--- src/rtl/cpu_pkg.sv ---
// Shared CPU definitions used by the fetch stage.
//   DEF_ADDR_W / DEF_DATA_W : default instruction RAM address / word widths
//   HALT_OPCODE             : top nibble that marks a halt instruction
//   fetch_state_t           : fetch FSM state encoding
// Optional feature macro: HALT_DETECT_EN adds the HALTED state.
package cpu_pkg;

  localparam int DEF_ADDR_W = 6;
  localparam int DEF_DATA_W = 16;
  localparam logic [3:0] HALT_OPCODE = 4'hF;

`ifdef HALT_DETECT_EN
  typedef enum logic [2:0] {IDLE, READ, WAIT, HOLD, HALTED} fetch_state_t;
`else
  typedef enum logic [1:0] {IDLE, READ, WAIT, HOLD} fetch_state_t;
`endif

endpackage

--- src/rtl/instruction_fetch.sv ---
// Instruction fetch stage: latches the PC address on start, reads one word
// from the external instruction RAM (one-cycle read latency), presents it in
// ir with a valid/ready handshake and pulses done after the decoder accepts.
//   clk, rst_n          : clock, asynchronous active-low reset
//   pc_addr, start      : fetch address and request (sampled in IDLE or on
//                         the accepting cycle for back-to-back fetches)
//   ram_addr, ram_rd_en : RAM read address / strobe
//   ram_rdata           : RAM data, valid the cycle after ram_rd_en
//   ir, ir_valid, ir_ready : instruction register handshake
//   done                : one-cycle pulse after each accepted instruction
//   busy                : a fetch is in flight (not IDLE / HALTED)
// Optional feature macro: HALT_DETECT_EN -- accepting an instruction whose top
// nibble is HALT_OPCODE parks the block in HALTED until reset.
module instruction_fetch
  import cpu_pkg::*;
#(
  parameter int ADDR_W = DEF_ADDR_W,
  parameter int DATA_W = DEF_DATA_W
) (
  input  logic              clk,
  input  logic              rst_n,
  input  logic [ADDR_W-1:0] pc_addr,
  input  logic              start,
  output logic [ADDR_W-1:0] ram_addr,
  output logic              ram_rd_en,
  input  logic [DATA_W-1:0] ram_rdata,
  output logic [DATA_W-1:0] ir,
  output logic              ir_valid,
  input  logic              ir_ready,
  output logic              done,
  output logic              busy
);

  fetch_state_t      state, state_nxt;
  logic [ADDR_W-1:0] addr_q;
  logic [DATA_W-1:0] ir_q;
  logic              done_q, done_nxt;
  logic              latch_addr;
  logic              xfer;
  logic              halt_op;

  assign xfer = (state == HOLD) && ir_ready;

`ifdef HALT_DETECT_EN
  assign halt_op = (ir_q[DATA_W-1 -: 4] == HALT_OPCODE);
`else
  assign halt_op = 1'b0;
`endif

  always_comb begin
    state_nxt  = state;
    latch_addr = 1'b0;
    done_nxt   = 1'b0;
    case (state)
      IDLE: if (start) begin
        state_nxt  = READ;
        latch_addr = 1'b1;
      end
      READ: state_nxt = WAIT;
      WAIT: state_nxt = HOLD;
      HOLD: if (ir_ready) begin
`ifdef HALT_DETECT_EN
        if (halt_op) begin
          // Halt swallows the done pulse so the PC never advances past it.
          state_nxt = HALTED;
        end else
`endif
        begin
          done_nxt = 1'b1;
          // Back-to-back: a start on the accepting cycle skips IDLE.
          if (start) begin
            state_nxt  = READ;
            latch_addr = 1'b1;
          end else begin
            state_nxt = IDLE;
          end
        end
      end
`ifdef HALT_DETECT_EN
      HALTED: state_nxt = HALTED;
`endif
      default: state_nxt = IDLE;
    endcase
  end

  always_ff @(posedge clk or negedge rst_n) begin
    if (!rst_n) begin
      state  <= IDLE;
      addr_q <= '0;
      ir_q   <= '0;
      done_q <= 1'b0;
    end else begin
      state  <= state_nxt;
      done_q <= done_nxt;
      if (latch_addr) addr_q <= pc_addr;
      if (state == WAIT) ir_q <= ram_rdata;
    end
  end

  assign ram_addr  = addr_q;
  assign ram_rd_en = (state == READ);
  assign ir        = ir_q;
  assign ir_valid  = (state == HOLD);
  assign done      = done_q;
`ifdef HALT_DETECT_EN
  assign busy      = (state != IDLE) && (state != HALTED);
`else
  assign busy      = (state != IDLE);
`endif

  // xfer / halt_op kept as named terms for readability in waveforms.
  logic unused_ok;
  assign unused_ok = xfer ^ halt_op;

endmodule

--- config.mk ---
export PLATFORM = ihp-sg13g2
export DESIGN_NAME = instruction_fetch
export DESIGN_NICKNAME = d
export VERILOG_FILES = /design/src/rtl/cpu_pkg.sv /design/src/rtl/instruction_fetch.sv
export SDC_FILE = /design/constraint.sdc
export NUM_CORES = 1
export LEC_CHECK = 0
export ABC_AREA = 1
export CAP_MARGIN = 20
export CORE_MARGIN = 35
export CORE_UTILIZATION = 35
export DETAILED_ROUTE_END_ITERATION = 7
export DONT_BUFFER_PORTS = 1
export GPL_ROUTABILITY_DRIVEN = 0
export PLACE_DENSITY = 0.54
export SKIP_LAST_GASP = 1
export SYNTH_ARGS = -nofsm -noshare
export SYNTH_HDL_FRONTEND = slang
export SYNTH_SLANG_ARGS = --single-unit
--- constraint.sdc ---
create_clock -name clk -period 0.85 [get_ports clk]
set_input_delay 0.0425 -clock clk [delete_from_list [all_inputs] [get_ports clk]]
set_output_delay 0.0425 -clock clk [all_outputs]
set_load 0.01 [all_outputs]
==> results of run 1 <==
[state kept, by name (all words and copies together), names as in the netlist]
signal    cells
ir           16
ram_addr      6
state         2
done          1
[area by class of cell]
class | count | area, um^2 | share of cell area (%)
clock buffers | 5 | 72.6 | 3.15
flip-flops and latches | 25 | 1230 | 53.3
inverters | 4 | 34.5 | 1.49
clock inverters | 3 | 16.3 | 0.708
repair buffers | 29 | 430 | 18.6
multi-input cells | 44 | 524 | 22.7
[metal layers]
metal | part of all wire (%) | global-route usage [%] | vias up
Metal3 | 50 | 5.38 | 2
Metal5 | 0 | 0 | -
Metal4 | 0.72 | 0 | 0
Metal1 | - | - | 340
Metal2 | 49 | 6.84 | 301
[power by group through the flow]
stage               logic (W)  registers (W)  clock network, W
finish               0.000818        0.00280          0.000478
global route         0.000904        0.00289          0.000530
CTS                  0.000834        0.00284          0.000496
detailed placement   0.000762        0.00285                 0
global placement     0.000743        0.00286                 0
floorplan            0.000657        0.00268                 0
[metrics by stage]
step / hold slack (ns) / total power (W) / setup WS (ns) / utilization [%] / std cells
floorplan: 0.140 / 0.00333 / 0.103 / - / 74
global placement: 0.155 / 0.00360 / 0.0626 / 37.3 / 77
detailed placement: 0.157 / 0.00361 / 0.0177 / 37.3 / 77
CTS: -0.0488 / 0.00417 / 0.0108 / 47.2 / 109
global route: -0.0629 / 0.00432 / 0.00578 / 47.4 / 110
finish: -0.0524 / 0.00409 / 0.0767 / 47.4 / 110
[worst max-delay path, stage by stage, from the launching register on]
cell,delay (ns)
dfrbpq_2,0.23
nand3_1,0.13
nand2_2,0.11
nand2_2,0.10
nand2_1,0.05
nand2_1,0.04
[logic make-up (layout without fill, tap and decap cells)]
family                 Yosys count  in the layout  share of synthesized area, %
buffers and inverters            5             41                          3.21
AO/OA/AOI/OAI                    1              1                         0.502
flip-flops                      25             25                          67.8
multiplexers                    16             16                          16.1
AND/OR/NAND/NOR                 27             27                          12.4
[synth_stat cells]
cell type,instances
buf_8,1
dfrbpq_1,25
inv_1,3
inv_8,1
mux2_1,16
nand2_1,13
nand2_2,3
nand2b_1,2
nand3_1,8
nor2_1,1
o21ai_1,1
[how the worst max path moves through the flow]
stage                              to  slack (ns)  depth (start not counted)
final                     ram_addr[2]        0.08                          5
after detailed placement  ram_addr[5]        0.02                          5
after CTS                 ram_addr[3]        0.01                          5
after global routing      ram_addr[3]       0.006                          5
after global placement          ir[3]        0.06                          4
after floorplan                 ir[0]        0.10                          4
[cell usage in the layout (no fill, tap or decap)]
master | netlist | final
buf_1 | 0 | 4
buf_2 | 0 | 1
buf_4 | 0 | 5
dfrbpq_1 | 25 | 23
dfrbpq_2 | 0 | 2
dlygate4sd3_1 | 0 | 24
inv_1 | 3 | 6
inv_8 | 1 | 1
mux2_1 | 16 | 16
nand2_1 | 13 | 13
nand2_2 | 3 | 3
nand2b_1 | 2 | 2
nand3_1 | 8 | 8
nor2_1 | 1 | 1
o21ai_1 | 1 | 1
[timing repair]
action	in CTS	in global routing
setup buffers	0	1
gates resized for setup	0	2
setup endpoints to repair	0	14
endpoints found under the hold margin	49	25
==> metrics.txt, run 1 <==
status finished with violations; failing checks hold timing; endpoints failing setup 0; Int Power 0.00311 W; Core ar. 4870 um^2; nets 135; Die Ht approximately 140 um; crit share post-route 91.0%; share of cells above drive strength 1 10.9%; CP Class reg -> reg; Mapped Area around 1800 um^2; initial antenna violation count 0; Ant. Diodes 0; CTS tree built; Flop pwr share 68.3%; total CTS buffers 5; Worst Setup Start Kind register; max cap viols 0; CP Data Arrival Time 0.85 ns; global-route wire length before repair 6.06 mm; htree depth 2; Post-CTS Hold Buffers 24; critical path fanouts, max 8; GRT overflow 0; Sw Share 24.0%; Final Hold Slack -0.0524 ns; drt total wl 4.43 mm; Combinational Power Share 20.0%; Metal4 wire len 32 um; Syn Area/Cell 24.4 um^2; wire length per cell roughly 40 um; placed inst area 1810 um^2; NetSw 0.000981 W; wl on Metal2 2.19 mm; Area contributors post-synth dfrbpq_1 68%, mux2_1 16%, nand2_1 5.2%; Worst-Margin Slew about 0.15 ns; Metal3 wire length ~2.2 mm; root buffer cell buf_4; FF-to-FF Start state[0]; vias in the first global route ~690; max_slew headroom 94.1%; Yosys warnings 1; max-slew violation count 0; pwr dens around 1800 nW/um^2; R2R setup slack 0.08 ns; Worst VDD drop between 10 and 15 mV; clock tree buffer depth 2; FF-to-FF path depth 5; clock slew seen by the registers of the worst setup and hold paths 0.05 ns; # rows 18; Initial DRT Pass Iterations 4; Taps Inserted 0; DR vias/cell 5.85; CP required a little over 0.9 ns; Yosys reg bits 25; post-route cell area about 2300 um^2; top-area cell type share of the netlist area roughly two thirds; initial DRC count 21; full die area 20100 um^2; Clock Sinks 25; Filler cells 264; area leader, netlist dfrbpq_1; final hold violation count 25; fin crit period between 0.7 and 0.8 ns; Total GRT Usage 3.02%; DRC errors left 0; Port Buf Inserts 0; Worst-Skew Late Latency approximately 0.19 ns; via count around 640; Initial Utilization a little under two fifths; HP Class in -> async; max-fanout violation count 0; CP startpoint state[0]; register area share after synthesis 67.8%; Die W roughly 140 um; DP Wirelength roughly 3.5 mm; Static Leak 179 nW; post-route ant nets 0; RSZ-0062 raised after global routing no; syn nets 100; clock power share 11.7%; largest net degree at the start of global routing 26; post-synthesis cell type count 11; TNS Setup 0 ns; Fmax between 1000 and 1500 MHz; RR Endpoint ram_addr[2]; Gate Count Post-Synth 74; Area Growth Syn to Fin 27.6%; I/O pin count 52; critical path endpoint category register; Worst Clk Skew 0.00428 ns
Power figures use the tool's default switching activity.
==> inputs of run 2 (changes only) <==
- CORE_MARGIN: 35 -> not set
- SKIP_CTS_REPAIR_TIMING: not set -> 1
- clock period: 0.85 -> 0.9 ns (I/O delays scaled with it)
==> metrics.txt, run 2 (same netlist as run 1, synthesis figures left out) <==
status finished with violations; failing checks hold timing; Flop pwr share roughly 68%; critical path fanouts, max 8; root buffer cell buf_4; post-route ant nets 0; Worst Clk Skew 0.00364 ns; cell family with most CP delay simple AND/OR/NAND/NOR gates; HP Class in -> async; GRT overflow 0; Final Util 47.2%; clock tree buffer depth 2; nets 133; wire length per cell roughly 34 um; TNS Setup 0 ns; vias in the first global route slightly below 600; I/O pin count 52; Ant. Diodes 0; fin crit period between 0.7 and 0.8 ns; drt total wl ~3.7 mm; Sw Share 23.8%; share of cells above drive strength 1 12.0%; Metal4 wire len 4 um; max_slew headroom 94.0%; Static Leak 181 nW; Port Buf Inserts 0; global-route wire length before repair 4.61 mm; max-fanout violation count 0; DR vias/cell 5.84; max FFs per register 16; Total GRT Usage under 10%; final setup margin between 0.1 and 0.15 ns; Final Hold Slack -0.0520 ns; clock power share 11.8%; full die area 11400 um^2; Place WS 0.0672 ns; Critical Path, Cell by Cell nand3_1, nand2_2, nand2_2, nand2_1, nand2_1; initial antenna violation count 0; CP required 0.98 ns; final hold violation count 25; Slowest cell on crit path dfrbpq_2; initial DRC count 16; Fmax around 1300 MHz; critical path endpoint category register; Die W 107 um; Initial Utilization 37.1%; Clock Sinks 25; Worst Setup Start Kind register; WP buf/inv 0; Combinational Power Share 20.8%; Area Growth Syn to Fin 27.0%; RSZ-0062 raised after global routing no; clock slew seen by the registers of the worst setup and hold paths 0.05 ns; total CTS buffers 5; Int Power about 0.003 W; largest net degree at the start of global routing 26; CTS tree built; most frequent cells in the layout 23 x dfrbpq_1, 23 x dlygate4sd3_1, 16 x mux2_1; Worst-Skew Late Latency about 0.19 ns; DRC errors left 0; htree depth 2; CP Class reg -> reg; Top Layer Used Metal4; Worst-Margin Slew 0.149 ns; wl on Metal2 1.94 mm; crit share post-route 88.6%; Metal3 wire length about 1.7 mm; Crit path largest cell delay approximately 0.23 ns; Taps Inserted 0; max cap viols 0; Die Ht 107 um; CP Data Arrival Time 0.88 ns; DP Wirelength around 2.5 mm; # rows 18; pwr dens 1690 nW/um^2; Core ar. roughly 4900 um^2; via count 631; max-slew violation count 0; endpoints failing setup 0; Filler cells 266; Worst VDD drop 5.30 mV; Initial DRT Pass Iterations 4; NetSw approximately 0.00092 W
==> run 2: cell types whose count changed in the layout (fill, tap and decap cells not counted) <==
cell / delta
buf_1: -2
buf_4: +2
dlygate4sd3_1: -1
buf_2: -1
==> run 2: routing by layer <==
metal,vias to the layer above,track usage [%]
Metal4,0,0
Metal5,-,0
Metal1,335,-
Metal2,293,9.16
Metal3,3,7.46
==> run 2: stage by stage <==
| stage | power (W) | cell area [um^2] | std cells |
|---|---|---|---|
| floorplan | 0.00315 | 1810 | 74 |
| global placement | 0.00336 | 1820 | 76 |
| detailed placement | 0.00337 | 1820 | 76 |
| CTS | 0.00384 | 1910 | 84 |
| global route | 0.00408 | 2300 | 108 |
| finish | 0.00388 | 2300 | 108 |
==> run 2: power by group through the flow <==
stage	clock network [W]	logic, W	registers (W)
2_1_floorplan	0	0.000621	0.00253
3_3_place_gp	0	0.000716	0.00264
3_5_place_dp	0	0.000733	0.00264
4_1_cts	0.000473	0.000737	0.00263
5_1_grt	0.000512	0.000882	0.00268
6_report	0.000457	0.000805	0.00262
==> run 2: cell type report <==
| class | instances | area, um^2 | area share, % |
|---|---|---|---|
| clock inverter | 3 | 16.3 | 0.711 |
| clock buffer | 5 | 72.6 | 3.16 |
| sequential | 25 | 1230 | 53.5 |
| inverter | 4 | 34.5 | 1.50 |
| multi-input combinational | 44 | 524 | 22.8 |
| timing repair buffer | 27 | 419 | 18.3 |
==> run 2: worst paths after layout <==
kind / slack [ns] / end / startpoint / depth (start not counted)
max: 0.10 / ram_addr[1] / state[0] / 5
min: -0.05 / ir[9] / rst_n / 0
max reg2reg: 0.10 / ram_addr[1] / state[0] / 5
min reg2reg: 0.33 / ram_addr[0] / ram_addr[0] / 2
max in group asynchronous: 0.93 / ir[4] / rst_n / 0
min in group clk: 0.01 / state[0] / ir_ready / 2
==> run 2: worst reg2reg max path, delay by kind of cell, from the launching register on <==
kind,cells,stage delay [ns]
flops,1,0.23
simple gates,5,0.46
==> inputs of run 3 (changes only) <==
- SETUP_SLACK_MARGIN: not set -> 0.5
==> metrics.txt, run 3 (same netlist as run 1, synthesis figures left out) <==
Initial Utilization 37.1%; max-slew violation count 0; commonest non-fill, non-tap cell in the layout dfrbpq_2; FF-to-FF path depth 5; critical path fanouts, max 8; GRT overflow 0; clock slew seen by the registers of the worst setup and hold paths 0.05 ns; # rows 18; DP Wirelength 2.53 mm; max cap viols 0; max-fanout violation count 0; via count 552; critical path endpoint category register; Worst-Margin Slew 0.117 ns; status finished with violations; Critical Path, Cell by Cell nand3_1, nand2_2, nand2_2, nand2_1, nand2_1; final hold violation count 48; Final Hold Slack -0.0526 ns; htree depth 2; max FFs per register 16; nets around 120; CP Data Arrival Time 0.88 ns; Clock Sinks 25; DR vias/cell between 5 and 6; Port Buf Inserts 0; Static Leak about 190 nW; CP Class reg -> reg; Critical Path Stages 5; failing checks hold timing; Metal3 wire length between 1.5 and 2 mm; share of cells above drive strength 1 35.5%; wire length per cell 35.4 um; Initial DRT Pass Iterations 3; drt total wl 3.29 mm; Final Util 42.1%; Slowest cell on crit path dfrbpq_2; Worst-Skew Late Latency 0.19 ns; Worst VDD drop 9.02 mV; Die Ht 107 um; wl on Metal2 1.65 mm; Tot Pwr around 0.0040 W; Fmax 1260 MHz; Top Layer Used Metal3; cell family with most CP delay simple AND/OR/NAND/NOR gates; initial DRC count 26; TNS Setup 0 ns; root buffer cell buf_4; global-route wire length before repair 4.87 mm; CP required 0.98 ns; Taps Inserted 0; Crit path largest cell delay 0.23 ns; post-route ant nets 0; initial antenna violation count 0; HP Class in -> async; clock tree buffer depth 2; max_slew headroom 95.3%; Total GRT Usage 4.26%; Area Growth Syn to Fin 13.4%; Die W approximately 110 um; total CTS buffers 5; full die area 11400 um^2; Core ar. 4870 um^2; Ant. Diodes 0; DRC errors left 0; endpoints failing setup 0; Worst Setup Start Kind register; CTS tree built; Worst Clk Skew about 0.0026 ns; fin crit period ~0.79 ns; I/O pin count 52; most frequent cells in the layout 18 x dfrbpq_2, 16 x mux2_1, 13 x nand2_1; largest net degree at the start of global routing 26; crit share post-route 88.3%; RSZ-0062 raised after global routing yes; WP buf/inv 0; Metal4 wire len 0 um; vias in the first global route approximately 650; pwr dens 1960 nW/um^2
run 3: changes by cell type in the layout (fill, tap and decap cells not counted), sizes merged:
cell,before,now
buf,9,17
dlygate4sd3,23,0
run 3: power by group:
part           switching, W  total [W]  internal, W
sequential         0.000351    0.00267      0.00232
clock              0.000232   0.000447     0.000215
combinational      0.000331   0.000892     0.000561
total              0.000913    0.00401      0.00310
run 3: final cells by class:
type                       count  area (um^2)
multi-input combinational     44          528
timing repair buffer          12          138
clock buffer                   5         72.6
inverter                       4         36.3
fill                         297         2820
sequential                    25         1260
clock inverter                 3         16.3
run 3: per-stage QoR:
step | std cells | setup WS [ns] | cell area (um^2)
floorplan | 74 | 0.175 | 1810
global placement | 76 | 0.129 | 1810
detailed placement | 76 | 0.0848 | 1810
CTS | 84 | 0.0817 | 1900
global route | 93 | 0.0637 | 2050
finish | 93 | 0.105 | 2050
run 3: final timing paths:
check,startpoint,endpoint,slack [ns]
min in group clk,start,ram_addr[1],-0.04
max in group asynchronous,rst_n,ir[1],0.93
hold / removal,rst_n,ram_addr[1],-0.05
setup reg to reg,state[0],ram_addr[5],0.11
setup / recovery,state[0],ram_addr[5],0.11
hold reg to reg,ram_addr[2],ram_addr[2],0.31
run 3: per-layer routing:
layer   up-vias  track usage [%]
Metal1      303                -
Metal5        -                0
Metal3        0             7.62
Metal2      249             9.64
Metal4        0                0
